<file path="config.mk">
export PLATFORM = ihp-sg13g2
export DESIGN_NAME = ad9958_ramp_gen
export DESIGN_NICKNAME = d
export VERILOG_FILES = /design/src/rtl/ad9958_ramp_gen.sv
export SDC_FILE = /design/constraint.sdc
export NUM_CORES = 1
export LEC_CHECK = 0
export BUFFER_PORTS_ARGS = -buffer_cell sg13g2_buf_2
export CORE_UTILIZATION = 35
export DETAILED_ROUTE_END_ITERATION = 16
export PLACE_DENSITY = 0.53
export SYNTH_ARGS = -nofsm -noshare
export SYNTH_HDL_FRONTEND = slang
export SYNTH_SLANG_ARGS = --single-unit
</file>
<file path="constraint.sdc">
create_clock -name clock -period 3.2 [get_ports clock]
set_input_delay 0.32 -clock clock [delete_from_list [all_inputs] [get_ports clock]]
set_output_delay 0.32 -clock clock [all_outputs]
set_load 0.05 [all_outputs]
</file>
<file path="src/rtl/ad9958_ramp_gen.sv">
// ad9958_ramp_gen: stepped linear frequency ramps on both AD9958 channels,
// each word held for a programmable dwell so the SPI master can ship it.
module ad9958_ramp_gen #(
    parameter int DWELL_W = 24,
    parameter int STEP_W  = 16
) (
    input  logic               clock,
    input  logic               reset_n,
    input  logic               start,
    input  logic               abort,
    input  logic [31:0]        ftw_start_ch0,
    input  logic [31:0]        ftw_step_ch0,
    input  logic [31:0]        ftw_start_ch1,
    input  logic [31:0]        ftw_step_ch1,
    input  logic [9:0]         asf_set_ch0,
    input  logic [9:0]         asf_set_ch1,
    input  logic [STEP_W-1:0]  num_steps,
    input  logic [DWELL_W-1:0] dwell,
    output logic [31:0]        ftw_ch0,
    output logic [31:0]        ftw_ch1,
    output logic [9:0]         asf_ch0,
    output logic [9:0]         asf_ch1,
    output logic               busy,
    output logic               done
);
    typedef enum logic {IDLE, RUN} state_t;
    state_t state, state_nx;
    logic [31:0] step0, step1;
    logic [STEP_W-1:0] steps_lat, step_cnt;
    logic [DWELL_W-1:0] dwell_eff, dwell_cnt;
    logic load, hold_tick, advance, finish;
    always_comb begin
        load      = state == IDLE && start;
        hold_tick = state == RUN && !abort && dwell_cnt < dwell_eff;
        finish    = state == RUN && !abort && dwell_cnt >= dwell_eff && step_cnt == steps_lat;
        advance   = state == RUN && !abort && dwell_cnt >= dwell_eff && step_cnt != steps_lat;
        state_nx  = load ? RUN : (state == RUN && (abort || finish)) ? IDLE : state;
    end
    assign busy = state == RUN;
    // Abort and completion both leave the output words untouched.
    always_ff @(posedge clock) begin
        if (!reset_n) begin
            state     <= IDLE;
            ftw_ch0   <= '0;
            ftw_ch1   <= '0;
            asf_ch0   <= '0;
            asf_ch1   <= '0;
            done      <= 1'b0;
            step0     <= '0;
            step1     <= '0;
            steps_lat <= '0;
            step_cnt  <= '0;
            dwell_eff <= '0;
            dwell_cnt <= '0;
        end else begin
            state <= state_nx;
            done  <= finish;
            if (load) begin
                ftw_ch0   <= ftw_start_ch0;
                ftw_ch1   <= ftw_start_ch1;
                asf_ch0   <= asf_set_ch0;
                asf_ch1   <= asf_set_ch1;
                step0     <= ftw_step_ch0;
                step1     <= ftw_step_ch1;
                steps_lat <= num_steps;
                dwell_eff <= (dwell == '0) ? DWELL_W'(1) : dwell;
                dwell_cnt <= DWELL_W'(1);
                step_cnt  <= '0;
            end
            if (hold_tick)
                dwell_cnt <= dwell_cnt + 1'b1;
            if (advance) begin
                ftw_ch0   <= ftw_ch0 + step0;
                ftw_ch1   <= ftw_ch1 + step1;
                step_cnt  <= step_cnt + 1'b1;
                dwell_cnt <= DWELL_W'(1);
            end
        end
    end
endmodule
</file>
==> results of run 1 <==
state kept, by name, indices dropped and copies added (netlist names):
register / flops
done: 1
step1: 32
asf_ch1: 10
step_cnt: 16
step0: 32
dwell_cnt: 24
steps_lat: 16
dwell_eff: 24
asf_ch0: 10
ftw_ch1: 32
busy: 1
ftw_ch0: 32
worst max-delay path, cell delays in order (launching register included):
cell	delay [ns]
dfrbpq_1	0.20
a22oi_1	0.13
or3_1	0.13
nand3_1	0.13
a221oi_1	0.28
o21ai_1	0.18
a21oi_1	0.18
a21o_1	0.18
a221oi_1	0.10
nor4_1	0.52
a21oi_1	0.19
a221oi_1	0.20
nor4_1	0.07
nor3_1	0.10
worst paths after layout:
kind,startpoint,end,depth (start not counted)
min,ftw_step_ch1[13],step1[13]$_SDFFE_PN0P_,3
max reg2reg,step1[0]$_SDFFE_PN0P_,ftw_ch1[14]$_SDFFE_PN0P_,13
min reg2reg,asf_ch0[5]$_SDFFE_PN0P_,asf_ch0[5]$_SDFFE_PN0P_,2
max,step1[0]$_SDFFE_PN0P_,ftw_ch1[14]$_SDFFE_PN0P_,13
area by class of cell:
type / count / area [um2] / share of cell area (%)
Multi-Input combinational cell: 1440 / 13500 / 41.8
Sequential cell: 230 / 11300 / 34.9
Timing Repair Buffer: 420 / 3560 / 11.0
Clock buffer: 41 / 1860 / 5.76
Tie cell: 230 / 1670 / 5.17
Inverter: 77 / 419 / 1.30
Clock inverter: 1 / 7.26 / 0.0225
routing by layer:
layer	track usage, %	up-vias	share of wire [%]
Metal5	0	-	0
Metal4	0.0302	0	1.6
Metal2	20.3	6295	53
Metal1	-	7518	-
Metal3	14.5	176	46
logic make-up after synthesis:
logic type / Yosys count / share of synthesized area, %
simple gates: 818 / 25.2
compound gates: 527 / 19.3
buf+inv: 336 / 8.78
flops: 230 / 41.5
xor+xnor: 88 / 4.71
mux: 7 / 0.468
other cells: 1 / 0.0267
cells in the final DEF (no fill, tap or decap), drive strengths merged, types with 9 or more instances in the layout:
| cell | instances |
|---|---|
| a221oi | 54 |
| dfrbpq | 230 |
| a21o | 26 |
| nor2b | 45 |
| a21oi | 229 |
| xnor2 | 62 |
| xor2 | 26 |
| nand3b | 9 |
| nor3 | 38 |
| nand3 | 39 |
| nand2b | 40 |
| nor4 | 24 |
| and3 | 14 |
| or2 | 28 |
| nand4 | 25 |
| inv | 78 |
| and2 | 48 |
| or3 | 10 |
| buf | 461 |
| tiehi | 230 |
| a22oi | 38 |
| nand2 | 349 |
| o21ai | 180 |
| nor2 | 136 |
power groups by stage:
stage	logic, uW	clock network (uW)	registers [uW]
detailed placement	841	0	4230
global placement	835	0	4220
floorplan	499	0	4270
finish	839	2810	4200
CTS	845	2860	4200
global route	935	2980	4220
per-stage QoR:
stage          instance area (um2)  setup WS [ns]
2_1_floorplan                28800          0.818
3_3_place_gp                 30400          0.602
3_5_place_dp                 30400          0.512
4_1_cts                      32300          0.492
5_1_grt                      32300          0.170
6_report                     32300          0.489
==> qor.yml, run 1 <==
floorplan_row_count: 73
worstSkewPairLatency_ns: 0.27
critical_path.endpoint_type: "flop"
critical_path_arrival_ns: 2.84
synth.ff_latch_count: 230
route.vias.total: 14000
power.density_nw_per_um2: 243
fin_cells: 2439
grt_overflow: 0
wl_metal4_mm: 1.03
seqPwrFrac_pct: 53.5
clock_path_buffers: 3
netlist_area_um2: 27100
cts_sinks: 230
vias_per_cell: 5.74
post_synth_inst_count: 2007
power_leakage_uw: 2.90
chipHeight_um: 313
place_congestion: 0.542
buffer_ports.inserted: 277
combinational_share_of_power_pct: 10.7
cts_tree: "built"
net-switching-power_uw: 1600
final.setup_skew_ns: 0.00842
rrSetupSlack_ns: 0.49
final_core_occ_pct: 42.1
first_global_vias: 14400
wire_per_inst_um: 26.9
postCtsSetupBuffers: 0
hold_class: "in2reg"
synth_top_cell_area_share_pct: 41.5
finalCriticalPeriod_ns: 2.71
cts_resized: 0
slew_headroom_pct: 76.2
start_kind: "flop"
timing_hold_violations_final: 0
critical_path_peak_fanout: 7
synth.top_cells.by_area: "dfrbpq_1 42%, nand2_1 9.3%, a21oi_1 7.7%"
cts.hold.buffers_added: 0
effective_utilization_at_floorplan_pct: 35.4
clkTransAtPathRegs_ns: 0.03
timing_worst_setup_path_type: "reg2reg"
cts-htree-levels: 3
final_layout_size_suffix_gt1_share_pct: 13.3
design.die.area_um2: 98300
post-place-cells: 2397
post-route-period-util_pct: 84.7
power.switching_fraction_pct: 20.4
post-synth-top-count-cell: "nand2_1"
detailedRoute.firstIterationViolations: 585
power.share.clock_pct: 35.8
num_io_pins: 278
cts-root-buf: "buf_16"
critical_path_required_ns: 3.33
cts_inserted_buffers: 38
die_width_um: 313
synth-seq-area-share_pct: 41.5
globalRouteTotalUtil_pct: 8.57
synth_top_cell_by_area: "dfrbpq_1"
postSynth.topFlopCell: "dfrbpq_1"
filler_cell_count: 4906
intPower_uw: 6240
placeableCoreArea_um2: 76700
run_status: "finished, final reports clean"
grt_setup_unrepaired: "false"
achievable-frequency_mhz: 369
irDropWorstVdd_mv: 6.97
route.layer.metal2.wl_mm: 34.4
synth_cell_types: 31
fanout_violations: 0
drt-pass1-iter-count: 4
yosysWarnings: 1
antenna_violation_net_count_after_detailed_routing: 0
total_power_uw: 7850
postSynthAreaPerCell_um2: 13.5
taps: 0
timing.hold.ws_ns: 0.225
syn_to_final_growth_pct: 18.9
finish_stage_setup_viols: 0
worst-slew-pin-transition_ns: 0.598
antenna_diode_count: 0
metal3_length_mm: 30.1
maxSlewViolCount: 0
grt_start_max_net_pins: 9
totalWireLength_mm: 65.6
design.final.nets: 2629
detailed_place_hpwl_mm: 53.1
remaining_drc_errors: 0
max_cap_violations: 0
synth_commonest_cells: "349 x nand2_1, 231 x buf_1, 230 x dfrbpq_1, 229 x a21oi_1, 180 x o21ai_1"
antenna_violations_before_repair: 0
grt_pass1_wl_mm: 99.5
finalSetupTns_ns: 0
Power figures use the tool's default switching activity.
==> run 2: changes to the inputs <==
--- a/config.mk
+++ b/config.mk
@@ -8,7 +8,7 @@
 export BUFFER_PORTS_ARGS = -buffer_cell sg13g2_buf_2
 export CORE_UTILIZATION = 35
 export DETAILED_ROUTE_END_ITERATION = 16
-export PLACE_DENSITY = 0.53
+export PLACE_DENSITY = 0.55
 export SYNTH_ARGS = -nofsm -noshare
 export SYNTH_HDL_FRONTEND = slang
 export SYNTH_SLANG_ARGS = --single-unit
==> constraint.sdc (replaced) <==
create_clock -name clock -period 2.4 [get_ports clock]
set_input_delay 0.24 -clock clock [delete_from_list [all_inputs] [get_ports clock]]
set_output_delay 0.24 -clock clock [all_outputs]
set_load 0.05 [all_outputs]
==> qor.yml, run 2 (synthesis results as in run 1) <==
run_status: "finished, final reports clean"
critical_path.endpoint_type: "flop"
fin_cells: 2515  # +3.1%
post-place-cells: 2444  # +2.0%
placeableCoreArea_um2: 76700  # unchanged
grt_pass1_wl_mm: 101  # +1.7%
design.final.nets: 2705  # +2.9%
final_layout_size_suffix_gt1_share_pct: 16.6  # +3.3 points
antenna_violations_before_repair: 0  # unchanged
clkTransAtPathRegs_ns: 0.03  # about the same
timing_worst_setup_path_type: "reg2reg"
cp_top_family: "simple AND/OR/NAND/NOR gates"
timing_hold_violations_final: 0  # unchanged
slew_headroom_pct: 75.3  # -0.83 points
effective_utilization_at_floorplan_pct: 35.4  # unchanged
globalRouteTotalUtil_pct: 8.73  # +0.16 points
remaining_drc_errors: 0  # unchanged
critical_path_required_ns: 2.55  # -0.78 ns
chipHeight_um: 313  # unchanged
max_cap_violations: 0  # unchanged
antenna_diode_count: 0  # unchanged
num_io_pins: 278  # unchanged
layout_setup_ws_ns: 0.0275  # -0.462 ns
area_of_the_multi_input_gates_um2: 13600  # +1.0%
most-common-layout-cells: "344 x nand2_1, 320 x buf_2, 230 x tiehi, 224 x dfrbpq_1, 220 x a21oi_1"
cts_inserted_buffers: 38  # unchanged
cpMaxStageDelayCell: "a221oi_1"
cts_tree: "built"
power.density_nw_per_um2: 317  # +30%
final.setup_skew_ns: 0.00910  # +0.000682 ns
antenna_violation_net_count_after_detailed_routing: 0  # unchanged
start_kind: "flop"
first_global_vias: 14600  # +1.0%
totalWireLength_mm: 67.6  # +3.1%
grt_setup_unrepaired: "true"
total_power_uw: 10500  # +34%
critical_path_arrival_ns: 2.52  # -0.32 ns
detailed_place_hpwl_mm: 54.2  # +2.0%
cts.hold.buffers_added: 0  # unchanged
detailedRoute.firstIterationViolations: 806  # +38%
max_stage_delay_ns: 0.27  # -0.25 ns
critical_path_peak_fanout: 4  # -3
floorplan_row_count: 73  # unchanged
design.die.area_um2: 98300  # unchanged
route.vias.total: 14400  # +2.7%
worst-slew-pin-transition_ns: 0.619  # +0.0207 ns
final_common_cell: "nand2_1"
post-route-period-util_pct: 98.9  # +14 points
syn_to_final_growth_pct: 22.5
worstSkewPairLatency_ns: 0.27  # about the same
achievable-frequency_mhz: 421  # +14%
cts_sinks: 230  # unchanged
pre_cts_ws_ns: -0.146  # -0.658 ns
cts-htree-levels: 3  # unchanged
buffer_ports.inserted: 277  # unchanged
drt-pass1-iter-count: 4  # unchanged
path_cells: "a22oi_1 > or3_1 > nand3_1 > a221oi_1 > buf_2 > o21ai_1 > nand3_1 > buf_4 > nand3_1 > a221oi_1 > buf_1 > nor3_2 > or3_1 > nand3_1 > a21o_1 > and4_1"
grt_start_max_net_pins: 9  # unchanged
clock_path_buffers: 3  # unchanged
filler_cell_count: 4881  # -0.51%
taps: 0  # unchanged
irDropWorstVdd_mv: 8.56  # +23%
finish_stage_setup_viols: 0  # unchanged
maxSlewViolCount: 0  # unchanged
cts-root-buf: "buf_16"
fanout_violations: 0  # unchanged
die_width_um: 313  # unchanged
buffers_inverters_on_critical_path: 3  # +3
critical-path-top-cell-by-count: "nand3_1"
wire_per_inst_um: 26.9  # about the same
ff_latch_area_um2: 11300  # about the same
grt_overflow: 0  # unchanged
finalCriticalPeriod_ns: 2.37  # -0.338 ns
vias_per_cell: 5.71  # -0.39%
hold_class: "in2reg"
place_congestion: 0.541  # -0.22%
power_leakage_uw: 2.85  # -1.7%
==> run 2: cell count changes in the layout (fill, tap and decap cells not counted), moves of 6 or more <==
cell      delta
buf_1       +18
dfrbpq_1     -6
dfrbpq_2     +6
a21oi_1      -9
buf_8       +10
buf_4        +8
a21oi_2      +9
buf_2       +40
==> run 2: metrics by stage <==
step	hold WS [ns]	instance area (um2)	util, %	TNS, ns
final	0.143	33300	43.4	0
after global routing	0.0919	33300	43.4	-1.47
after CTS	0.0898	32900	42.8	0
after detailed placement	0.292	30900	40.3	-0.276
after global placement	0.287	30900	40.3	-0.150
after floorplan	0.274	28800	-	0
==> run 2: metal layers <==
| layer | vias up | wire length, um | global-route usage (%) |
|---|---|---|---|
| Metal5 | - | 8 | 0 |
| Metal4 | 2 | 1400 | 0.0820 |
| Metal3 | 217 | 30100 | 14.2 |
| Metal2 | 6467 | 36200 | 21.3 |
| Metal1 | 7683 | - | - |
==> run 2: final cells by class <==
cell class / count / area share, %
Clock buffer: 41 / 5.59
Tie cell: 230 / 5.02
Multi-Input combinational cell: 1440 / 40.9
Inverter: 77 / 1.26
Sequential cell: 230 / 33.9
Clock inverter: 1 / 0.0218
Timing Repair Buffer: 496 / 13.2
==> run 2: worst paths after layout <==
kind	endpoint	slack, ns	start	depth (start not counted)
max	ftw_ch1[31]$_SDFFE_PN0P_	0.03	step1[0]$_SDFFE_PN0P_	16
min	step0[24]$_SDFFE_PN0P_	0.14	ftw_step_ch0[24]	3
max reg2reg	ftw_ch1[31]$_SDFFE_PN0P_	0.03	step1[0]$_SDFFE_PN0P_	16
min reg2reg	asf_ch1[2]$_SDFFE_PN0P_	0.30	asf_ch1[2]$_SDFFE_PN0P_	2
==> run 2: worst register-to-register path, stage delays in order (launching register included) <==
cell	delay, ns
dfrbpq_2	0.19
a22oi_1	0.11
or3_1	0.14
nand3_1	0.12
a221oi_1	0.16
buf_2	0.14
o21ai_1	0.11
nand3_1	0.08
buf_4	0.11
nand3_1	0.14
a221oi_1	0.27
buf_1	0.15
nor3_2	0.07
or3_1	0.16
nand3_1	0.07
a21o_1	0.08
and4_1	0.15
==> run 2: power breakdown <==
part / total [uW] / switching (uW) / internal [uW]
registers: 5600 / 157 / 5440
clock network: 3760 / 1270 / 2490
logic: 1180 / 748 / 436
==> run 2: timing repair <==
item                       CTS  global route
pin swaps                    2            57
setup endpoints to repair    3            90
setup buffers                6            24
resized for setup            1            54
